[src/rtl/ctrl_fsm_v2.sv]
// ctrl_fsm_v2 - multi-cycle RV32I control unit.
// Sequences fetch/decode/execute/memory/writeback over a shared-memory
// datapath, tolerates memory wait states up to MEM_TIMEOUT cycles per access,
// and latches the reason the core halted.
// Build option: define CTRL_SYSTEM_EN to stop on ECALL/EBREAK with cause 11;
// otherwise the SYSTEM opcode is treated as illegal (cause 01).
module ctrl_fsm_v2 #(
    parameter int unsigned MEM_TIMEOUT = 16,
    parameter int unsigned TO_W        = 8,
    parameter int unsigned DBG_W       = 4
) (
    input  logic             clk,
    input  logic             sys_rst_n,
    input  logic [31:0]      instr,
    input  logic             cmp_true,
    input  logic             mem_rdy,
    output logic             valid,
    output logic             adrSrc,
    output logic             mem_we,
    output logic             irWrite,
    output logic             pcWrite,
    output logic [1:0]       resultSrc,
    output logic [1:0]       aluSrcA,
    output logic [1:0]       aluSrcB,
    output logic [3:0]       aluCtr,
    output logic [1:0]       comCtr,
    output logic [2:0]       immSrc,
    output logic             reg_w,
    output logic             halt,
    output logic [1:0]       halt_cause,
    output logic [DBG_W-1:0] debug_port
);

    typedef enum logic [3:0] {
        ST_RST    = 4'd0,
        ST_FETCH  = 4'd1,
        ST_DECODE = 4'd2,
        ST_MEMADR = 4'd3,
        ST_MEMRD  = 4'd4,
        ST_MEMWB  = 4'd5,
        ST_MEMWR  = 4'd6,
        ST_EXE_R  = 4'd7,
        ST_EXE_I  = 4'd8,
        ST_ALUWB  = 4'd9,
        ST_BRANCH = 4'd10,
        ST_JALR_A = 4'd11,
        ST_JAL    = 4'd12,
        ST_UPPER  = 4'd13,
        ST_HALT   = 4'd15
    } state_t;

    localparam logic [6:0] OP_LOAD   = 7'b0000011;
    localparam logic [6:0] OP_STORE  = 7'b0100011;
    localparam logic [6:0] OP_R      = 7'b0110011;
    localparam logic [6:0] OP_I      = 7'b0010011;
    localparam logic [6:0] OP_BRANCH = 7'b1100011;
    localparam logic [6:0] OP_JAL    = 7'b1101111;
    localparam logic [6:0] OP_JALR   = 7'b1100111;
    localparam logic [6:0] OP_LUI    = 7'b0110111;
    localparam logic [6:0] OP_AUIPC  = 7'b0010111;
    localparam logic [6:0] OP_SYSTEM = 7'b1110011;

    localparam logic [1:0] CAUSE_NONE    = 2'b00;
    localparam logic [1:0] CAUSE_ILLEGAL = 2'b01;
    localparam logic [1:0] CAUSE_TIMEOUT = 2'b10;
    localparam logic [1:0] CAUSE_SYSTEM  = 2'b11;

    localparam logic [2:0] IMM_I = 3'b000;
    localparam logic [2:0] IMM_S = 3'b001;
    localparam logic [2:0] IMM_B = 3'b010;
    localparam logic [2:0] IMM_U = 3'b011;
    localparam logic [2:0] IMM_J = 3'b100;

    localparam logic            TO_EN    = (MEM_TIMEOUT != 0);
    localparam logic [TO_W-1:0] TO_LIMIT = TO_W'(MEM_TIMEOUT);

    state_t          state_q;
    state_t          state_d;
    logic [TO_W-1:0] cnt_q;
    logic [TO_W-1:0] cnt_d;
    logic [1:0]      cause_q;
    logic [1:0]      cause_d;

    logic [6:0] opcode_s;
    logic [2:0] funct3_s;
    logic       alt_s;
    logic       mem_acc_s;
    logic       timeout_s;
    logic       unused_instr_s;

    assign opcode_s = instr[6:0];
    assign funct3_s = instr[14:12];
    assign alt_s    = instr[30];
    assign unused_instr_s = ^{instr[31], instr[29:15], instr[11:7]};

    // States that drive a memory request and may therefore wait on mem_rdy.
    assign mem_acc_s = (state_q == ST_FETCH) || (state_q == ST_MEMRD) ||
                       (state_q == ST_MEMWR);
    // Limit reached and memory still silent; a late mem_rdy on this cycle wins.
    assign timeout_s = TO_EN && mem_acc_s && !mem_rdy && (cnt_q == TO_LIMIT);

    // State, wait counter and halt cause registers.
    always_ff @(posedge clk or negedge sys_rst_n) begin
        if (!sys_rst_n) begin
            state_q <= ST_RST;
            cnt_q   <= '0;
            cause_q <= CAUSE_NONE;
        end else begin
            state_q <= state_d;
            cnt_q   <= cnt_d;
            cause_q <= cause_d;
        end
    end

    // Next-state selection and halt cause capture.
    always_comb begin
        state_d = state_q;
        cause_d = cause_q;
        case (state_q)
            ST_RST: state_d = ST_FETCH;
            ST_FETCH: begin
                if (mem_rdy) begin
                    state_d = ST_DECODE;
                end else if (timeout_s) begin
                    state_d = ST_HALT;
                    cause_d = CAUSE_TIMEOUT;
                end else begin
                    state_d = ST_FETCH;
                end
            end
            ST_DECODE: begin
                case (opcode_s)
                    OP_LOAD, OP_STORE: state_d = ST_MEMADR;
                    OP_R:              state_d = ST_EXE_R;
                    OP_I:              state_d = ST_EXE_I;
                    OP_BRANCH:         state_d = ST_BRANCH;
                    OP_JAL:            state_d = ST_JAL;
                    OP_JALR:           state_d = ST_JALR_A;
                    OP_LUI, OP_AUIPC:  state_d = ST_UPPER;
                    OP_SYSTEM: begin
                        state_d = ST_HALT;
`ifdef CTRL_SYSTEM_EN
                        cause_d = CAUSE_SYSTEM;
`else
                        cause_d = CAUSE_ILLEGAL;
`endif
                    end
                    default: begin
                        state_d = ST_HALT;
                        cause_d = CAUSE_ILLEGAL;
                    end
                endcase
            end
            ST_MEMADR: begin
                if (opcode_s == OP_LOAD) begin
                    state_d = ST_MEMRD;
                end else begin
                    state_d = ST_MEMWR;
                end
            end
            ST_MEMRD: begin
                if (mem_rdy) begin
                    state_d = ST_MEMWB;
                end else if (timeout_s) begin
                    state_d = ST_HALT;
                    cause_d = CAUSE_TIMEOUT;
                end else begin
                    state_d = ST_MEMRD;
                end
            end
            ST_MEMWR: begin
                if (mem_rdy) begin
                    state_d = ST_FETCH;
                end else if (timeout_s) begin
                    state_d = ST_HALT;
                    cause_d = CAUSE_TIMEOUT;
                end else begin
                    state_d = ST_MEMWR;
                end
            end
            ST_MEMWB:  state_d = ST_FETCH;
            ST_EXE_R:  state_d = ST_ALUWB;
            ST_EXE_I:  state_d = ST_ALUWB;
            ST_ALUWB:  state_d = ST_FETCH;
            ST_BRANCH: begin
                // funct3 010/011 are not RV32I branches.
                if (funct3_s[2:1] == 2'b01) begin
                    state_d = ST_HALT;
                    cause_d = CAUSE_ILLEGAL;
                end else begin
                    state_d = ST_FETCH;
                end
            end
            ST_JALR_A: state_d = ST_JAL;
            ST_JAL:    state_d = ST_ALUWB;
            ST_UPPER:  state_d = ST_ALUWB;
            ST_HALT:   state_d = ST_HALT;
            default:   state_d = ST_RST;
        endcase
    end

    // Wait counter: counts stalled request cycles, cleared on completion or state change.
    always_comb begin
        if (mem_acc_s && !mem_rdy && (state_d == state_q) && (cnt_q != '1)) begin
            cnt_d = cnt_q + TO_W'(1);
        end else begin
            cnt_d = '0;
        end
    end

    // Datapath control decode from the current state and instruction fields.
    always_comb begin
        valid     = 1'b0;
        adrSrc    = 1'b0;
        mem_we    = 1'b0;
        irWrite   = 1'b0;
        pcWrite   = 1'b0;
        resultSrc = 2'b00;
        aluSrcA   = 2'b00;
        aluSrcB   = 2'b00;
        aluCtr    = 4'b0000;
        comCtr    = 2'b00;
        immSrc    = IMM_I;
        reg_w     = 1'b0;
        halt      = 1'b0;
        case (state_q)
            ST_FETCH: begin
                valid     = 1'b1;
                aluSrcB   = 2'b10;
                resultSrc = 2'b10;
                irWrite   = mem_rdy;
                pcWrite   = mem_rdy;
            end
            ST_DECODE: begin
                // Speculative branch/jump target oldPC + imm into aluOut.
                aluSrcA = 2'b01;
                aluSrcB = 2'b01;
                immSrc  = (opcode_s == OP_JAL) ? IMM_J : IMM_B;
            end
            ST_MEMADR: begin
                aluSrcA = 2'b10;
                aluSrcB = 2'b01;
                immSrc  = (opcode_s == OP_LOAD) ? IMM_I : IMM_S;
            end
            ST_MEMRD: begin
                valid  = 1'b1;
                adrSrc = 1'b1;
            end
            ST_MEMWB: begin
                resultSrc = 2'b01;
                reg_w     = 1'b1;
            end
            ST_MEMWR: begin
                valid  = 1'b1;
                adrSrc = 1'b1;
                mem_we = 1'b1;
            end
            ST_EXE_R: begin
                aluSrcA = 2'b10;
                aluCtr  = {alt_s, funct3_s};
            end
            ST_EXE_I: begin
                // Only SRAI uses funct7[5]; for other I-ops it is immediate data.
                aluSrcA = 2'b10;
                aluSrcB = 2'b01;
                aluCtr  = {alt_s & (funct3_s == 3'b101), funct3_s};
            end
            ST_ALUWB: begin
                reg_w = 1'b1;
            end
            ST_BRANCH: begin
                aluSrcA = 2'b10;
                comCtr  = funct3_s[2:1];
                pcWrite = cmp_true ^ funct3_s[0];
            end
            ST_JALR_A: begin
                aluSrcA = 2'b10;
                aluSrcB = 2'b01;
            end
            ST_JAL: begin
                // Target already in aluOut; ALU now forms the link value oldPC + 4.
                pcWrite = 1'b1;
                aluSrcA = 2'b01;
                aluSrcB = 2'b10;
            end
            ST_UPPER: begin
                immSrc  = IMM_U;
                aluSrcB = 2'b01;
                aluSrcA = (opcode_s == OP_LUI) ? 2'b11 : 2'b01;
            end
            ST_HALT: begin
                halt = 1'b1;
            end
            default: begin
                halt = 1'b0;
            end
        endcase
    end

    assign halt_cause = cause_q;
    assign debug_port = DBG_W'(state_q);

endmodule
[config.mk]
export PLATFORM = asap7
export DESIGN_NAME = ctrl_fsm_v2
export DESIGN_NICKNAME = d
export VERILOG_FILES = /design/src/rtl/ctrl_fsm_v2.sv
export SDC_FILE = /design/constraint.sdc
export NUM_CORES = 1
export LEC_CHECK = 0
export BUFFER_PORTS_ARGS = -buffer_cell BUFx2_ASAP7_75t_R
export CAP_MARGIN = 20
export CELL_PAD_IN_SITES_DETAIL_PLACEMENT = 0
export CELL_PAD_IN_SITES_GLOBAL_PLACEMENT = 2
export CORE_MARGIN = 1
export CORE_UTILIZATION = 29
export CORNER = TC
export DETAILED_ROUTE_END_ITERATION = 12
export PLACE_DENSITY_LB_ADDON = 0.05
export SLEW_MARGIN = 0
export SYNTH_ARGS = -nofsm -noshare
export SYNTH_HDL_FRONTEND = slang
export SYNTH_SLANG_ARGS = --single-unit
[constraint.sdc]
# times in ps, capacitances in fF
create_clock -name clk -period 320 [get_ports clk]
set_clock_uncertainty 15 [all_clocks]
set_input_delay 16 -clock clk [delete_from_list [all_inputs] [get_ports clk]]
set_output_delay 16 -clock clk [all_outputs]
set_load 5 [all_outputs]
==> metrics.md, run 1 <==
| Metric | Value |
|---|---|
| Fill count | 373 |
| Slew margin rel. | 0.804 |
| Type of the most critical hold path | input pin to async pin |
| Peak Freq | 3190 MHz |
| Count of mapped cells out of synthesis | 167 |
| Top routing layer in use | M5 |
| Worst-Skew Late Latency | 42 ps |
| Count of routing violations after the opening detailed-route iteration | 33 |
| Share of layout cells above drive strength 1 | 0.521 |
| Cell accounting for the most synthesized area | DFFASRHQNx1 |
| Footprint of the multi-input gates | 12.9 um2 |
| First-pass GRT wire length | 848 um |
| Detail Route Antenna Nets | 0 |
| Post-Place Cells | 285 |
| Worst-case clock buffer depth | 2 |
| Proportion of netlist area held by the largest area contributor | 0.272 |
| Post-route DRC violation count | 0 |
| Slew Limit Fails | 0 |
| WP data arrival | 283 ps |
| Number of optimization iterations in the first detailed-route pass | 4 |
| Average wire per standard cell | 1.80 um |
| Number of input and output port buffers inserted | 42 |
| Post-route M2 wirelength | 219 um |
| Top flip-flop cell by instance count after synthesis | DFFASRHQNx1 |
| RSZ-0062 raised after global routing | true |
| Result of the run | finished, final reports clean |
| Syn Std Cell Area | 19.5 um2 |
| Routed wl M3 | 259 um |
| Clock slew seen by the registers of the worst setup and hold paths | 26 ps |
| Synth warn | 1 |
| Core region area | 66.0 um2 |
| Max-cap viol count | 0 |
| Min setup slack post-route | 6.42 ps |
| Final HPWL DP | 415 um |
| Total Nets Final | 277 |
| Leakage power total | 23.5 nW |
| Synth top cells by count | AND2x2 (23), AND3x1 (17), DFFASRHQNx1 (14), OA21x2 (14) |
| GR Overflow Total | 0 |
| Required time reported for the critical path endpoint | 289 ps |
| Count of final setup violators | 0 |
| Total Die Area | 104 um2 |
| CTS HTree Levels | 1 |
| Post-Place Setup Slack | 25.2 ps |
| Setup tns final | 0 ps |
| Largest cells by area after synthesis | DFFASRHQNx1 (27%), AND2x2 (10%), AND3x1 (7.6%) |
| Horiz. Die Dim | 10.2 um |
| PD cells | 17500 mW/mm2 |
| Number of different library cells in the post-synthesis netlist | 32 |
| Clock tree from TritonCTS | built |
| Transition time at the pin with the least slew margin | 62.6 ps |
| Type of element capturing the critical path | output pin |
| Initial core utilization | 0.296 |
| Endpoints failing hold | 0 |
| GP Congestion | 0.483 |
| Area Growth Syn to Fin | 38.8% |
| IO Pins | 64 |
| Total Wirelength | 540 um |
| Die height | 10.2 um |
| Max rail drop VDD | 2920 uV |
| Number of antenna repair diodes | 0 |
| Via density | 6.23 |
| Vias | 1870 |
| Routed length on M4 | 35 um |
| Most numerous cell in the Yosys netlist | AND2x2 |
| Critical Path Start Type | flip-flop |
| CTS Buf Count | 3 |
| Clock root buffer master | BUFx2 |
| Fraction of the cycle the final worst path needs | 0.980 |
| FFs w/ async S/R, synth | 1.00 |
| Proportion of synthesized chip area in sequential cells | 0.272 |
| Site Rows | 30 |
| Crit path max fanout | 9 |
| Post-route minimum period | 314 ps |
| Clock sink count | 14 |
| Post-Syn Area per Cell | 0.117 um2 |
| All-Layer GR Usage | 0.0650 |
| Synthesized flop and latch total | 14 |
| Pin count of the biggest net entering global routing | 15 |
| Type of the setup path with the least slack | flip-flop to output pin |
| Count of non-filler cells in the finished layout | 300 |
| Via count of the first global-routing pass | 1831 |
| Sequential cell area | 5.31 um2 |
-- state kept, by name, summed over array words and instances (netlist names) --
signal	flops
cnt_q	8
debug_port	4
halt_cause	2
-- through the flow --
stage | util | instance area [um2] | hold slack [ps] | total power (W)
2_1_floorplan | - | 20.1 | -20.2 | 0.000319
3_3_place_gp | 0.383 | 25.3 | 9.27 | 0.000403
4_1_cts | 0.406 | 26.8 | 4.51 | 0.000469
5_1_grt | 0.410 | 27.1 | 3.02 | 0.000493
3_5_place_dp | 0.383 | 25.3 | 9.82 | 0.000404
6_report | 0.410 | 27.1 | 3.16 | 0.000473
-- logic make-up after synthesis --
family | Yosys count | share of synthesized area
and+or+nand+nor | 79 | 0.375
AOI/OAI and AO/OA | 43 | 0.237
buffers and inverters | 25 | 0.0739
DFF | 14 | 0.272
xor gates and xnor gates | 4 | 0.0329
adders and majority gates | 1 | 0.00672
other | 1 | 0.00224
-- layer usage --
metal	global-route usage	up-vias
M1	-	732
M2	0.143	1031
M3	0.133	82
M4	0.0156	25
M5	0.0234	0
M6	0	0
M7	0	-
-- cells in the final DEF (no fill, tap or decap), types with 2 or more instances in the layout --
cell and instances:
AND3x1 15, OR3x1 9, AND4x1 5, OA33x2 2
AO32x1 4, NOR2x1 4, NAND2x1 6, OA211x2 2
OAI21x1 4, AND5x1 4, OR4x1 4, DFFASRHQNx1 14
INVx1 13, BUFx6f 6, BUFx2 47, TIEHIx1 14
AND2x2 22, AO21x1 13, INVx2 2, OR2x2 3
OA21x2 14, AND3x2 2, AO22x1 2, BUFx3 14
XOR2x2 3
-- power by group --
group / switching (W) / internal (W)
logic: 0.000201 / 0.000168
registers: 0.0000103 / 0.0000568
clock network: 0.0000165 / 0.0000200
-- area by class of cell --
cell class / count / area share
inverters: 17 / 0.0312
flip-flops and latches: 14 / 0.196
repair buffers: 64 / 0.196
clock buffers: 4 / 0.0145
well taps: 60 / 0.0646
tie cells: 14 / 0.0226
multi-input cells: 127 / 0.475
-- path summary, 6_finish.rpt --
path                                            from                        end  slack (ps)  cells after the start
max                          debug_port[0]$_DFF_PN0_                      valid           6                      7
min                                        sys_rst_n         cnt_q[0]$_DFF_PN0_           3                      4
max reg2reg                  debug_port[2]$_DFF_PN0_  halt_cause[1]$_DFFE_PN0P_          17                      8
min reg2reg                halt_cause[0]$_DFFE_PN0P_  halt_cause[0]$_DFFE_PN0P_          40                      1
max in group asynchronous                  sys_rst_n  halt_cause[1]$_DFFE_PN0P_         264                      4
min in group clk                             mem_rdy    debug_port[2]$_DFF_PN0_           8                      4
-- worst max-delay path: stages, from the launching register on --
cell and delay [ps]:
DFFASRHQNx1 73, INVx2 14, BUFx3 26, AND2x2 31
AND3x2 38, NOR2x1 17, INVx1 11, BUFx2 27
-- what timing repair did --
item	CTS	global route
setup endpoints to repair	10	7
pin swaps	3	4
resized for setup	10	6
setup buffers	6	1
hold buffers	4	0
endpoints found under the hold margin	15	0
(Power assumes the default switching activity.)
==> run 2: changes to the inputs <==
PLACE_DENSITY_LB_ADDON = 0.2   (was 0.05)
==> run 2 against run 1 <==
Sequential share of layout area fell by 0.48 points. Hold slack improved by 2.0 ps. Total power rose by 3.2%. Final cell count grew 2.7%. Combinational power is 4% higher. Largest cell class unchanged.
==> metrics.md, run 2 (same netlist as run 1, synthesis figures left out) <==
| Metric | Value |
|---|---|
| Result of the run | finished, final reports clean |
| Type of the setup path with the least slack | flip-flop to output pin |
| Required time reported for the critical path endpoint | 289 ps |
| Routing usage on M2 | 0.151 |
| Critical Path Start Type | flip-flop |
| Worst-Skew Late Latency | 42 ps |
| Initial core utilization | 0.296 |
| CTS Buf Count | 3 |
| Flip-flop count of the largest register, all copies and words added | 8 |
| Share of layout cells above drive strength 1 | 0.544 |
| Site Rows | 30 |
| Clock slew seen by the registers of the worst setup and hold paths | 26 ps |
| Max-cap viol count | 0 |
| All-Layer GR Usage | 0.0607 |
| Count of final setup violators | 0 |
| Total Wirelength | 516 um |
| M4 Use GR | 0.0208 |
| Total Nets Final | 285 |
| GP Congestion | 0.519 |
| Register with the most flip-flops | cnt_q |
| Horiz. Die Dim | 10.2 um |
| IO Pins | 64 |
| Min setup slack post-route | 8.60 ps |
| PD cells | 17600 mW/mm2 |
| Max rail drop VDD | 2790 uV |
| Fraction of the cycle the final worst path needs | 0.973 |
| Crit path max fanout | 9 |
| Area Growth Syn to Fin | 42.3% |
| Count of routing violations after the opening detailed-route iteration | 71 |
| Pin count of the biggest net entering global routing | 15 |
| Worst-case clock buffer depth | 2 |
| Via count of the first global-routing pass | 1735 |
| Die height | 10.2 um |
| Post-Place Setup Slack | 23.4 ps |
| Most Used Layer, Global Route | M2 |
| Leakage power total | 24.4 nW |
| Clock tree from TritonCTS | built |
| Type of the most critical hold path | input pin to async pin |
| Post-route DRC violation count | 0 |
| Transition time at the pin with the least slew margin | 60.1 ps |
| Setup tns final | 0 ps |
| Type of element capturing the critical path | output pin |
| Number of optimization iterations in the first detailed-route pass | 4 |
| GR Layer Usage M3 | 0.115 |
| Number of input and output port buffers inserted | 42 |
| Endpoints failing hold | 0 |
| Fill count | 399 |
| WP data arrival | 280 ps |
| Via density | 6.27 |
| First-pass GRT wire length | 820 um |
| Core region area | 66.0 um2 |
| Vias | 1932 |
| Total Die Area | 104 um2 |
| Peak Freq | 3210 MHz |
| Clock root buffer master | BUFx2 |
| Pwr Total | 0.000488 W |
| Post-route minimum period | 311 ps |
| Highest-count cells in the layout ignoring fill and taps | BUFx2 (47), AND2x2 (23), BUFx3 (22) |
| GR Overflow Total | 0 |
| Detail Route Antenna Nets | 0 |
| Clock sink count | 14 |
| Average wire per standard cell | 1.68 um |
| Final HPWL DP | 400 um |
| Slew margin rel. | 0.812 |
| RSZ-0062 raised after global routing | true |
| Number of antenna repair diodes | 0 |
| Leading cell type in the layout, fill and taps excluded | BUFx2 |
| Final cell utilization of the core | 0.421 |
| Slew Limit Fails | 0 |
| CTS HTree Levels | 1 |
==> run 2: cell types whose count changed in the layout (fill, tap and decap cells not counted), sizes merged <==
cell	delta
BUF	+8
==> run 2: final cells by class <==
class,instances,area (um2),share of cell area
Inverter,17,0.846,0.0304
Clock buffer,4,0.394,0.0142
Tap cell,60,1.75,0.0630
Timing Repair Buffer,72,5.98,0.215
Sequential cell,14,5.31,0.191
Multi-Input combinational cell,127,12.9,0.464
Tie cell,14,0.612,0.0220
==> run 2: final timing paths <==
check,startpoint,endpoint,slack (ps),depth (start not counted)
max in group asynchronous,sys_rst_n,halt_cause[1]$_DFFE_PN0P_,265,4
setup / recovery,debug_port[2]$_DFF_PN0_,aluCtr[3],9,7
setup reg to reg,debug_port[1]$_DFF_PN0_,halt_cause[1]$_DFFE_PN0P_,9,7
min in group clk,mem_rdy,debug_port[2]$_DFF_PN0_,9,4
hold / removal,sys_rst_n,debug_port[2]$_DFF_PN0_,5,4
hold reg to reg,halt_cause[0]$_DFFE_PN0P_,halt_cause[0]$_DFFE_PN0P_,42,1
==> run 2: where the power goes <==
group | internal [W] | switching, W
Combinational | 0.000180 | 0.000205
Sequential | 0.0000568 | 0.00000943
Clock | 0.0000200 | 0.0000164
Total | 0.000257 | 0.000231
==> run 2: layer usage <==
layer,up-vias,routed length [um]
M7,-,0
M6,0,0
M5,0,13
M4,19,42
M3,107,239
M2,1058,220
M1,748,-
==> run 2: metrics by stage <==
| step | cells | area, um2 | hold slack, ps |
|---|---|---|---|
| after floorplan | 180 | 20.1 | -20.2 |
| after global placement | 284 | 25.2 | 9.18 |
| after detailed placement | 284 | 25.2 | 9.24 |
| after CTS | 296 | 26.4 | 4.32 |
| after global routing | 308 | 27.8 | 5.76 |
| final | 308 | 27.8 | 5.16 |
==> run 2: what timing repair did <==
item	CTS	global route
resized for setup	5	8
hold buffers	4	0
setup buffers	4	12
endpoints found under the setup margin	7	6
hold endpoints to repair	15	0
pin swaps	2	8
==> run 2: critical path, cell delays in order, from the launching register on <==
cell,delay [ps]
DFFASRHQNx1,67
BUFx6f,27
AND2x2,25
AND3x1,29
AND4x1,31
AO21x1,16
AND2x2,19
BUFx3,22
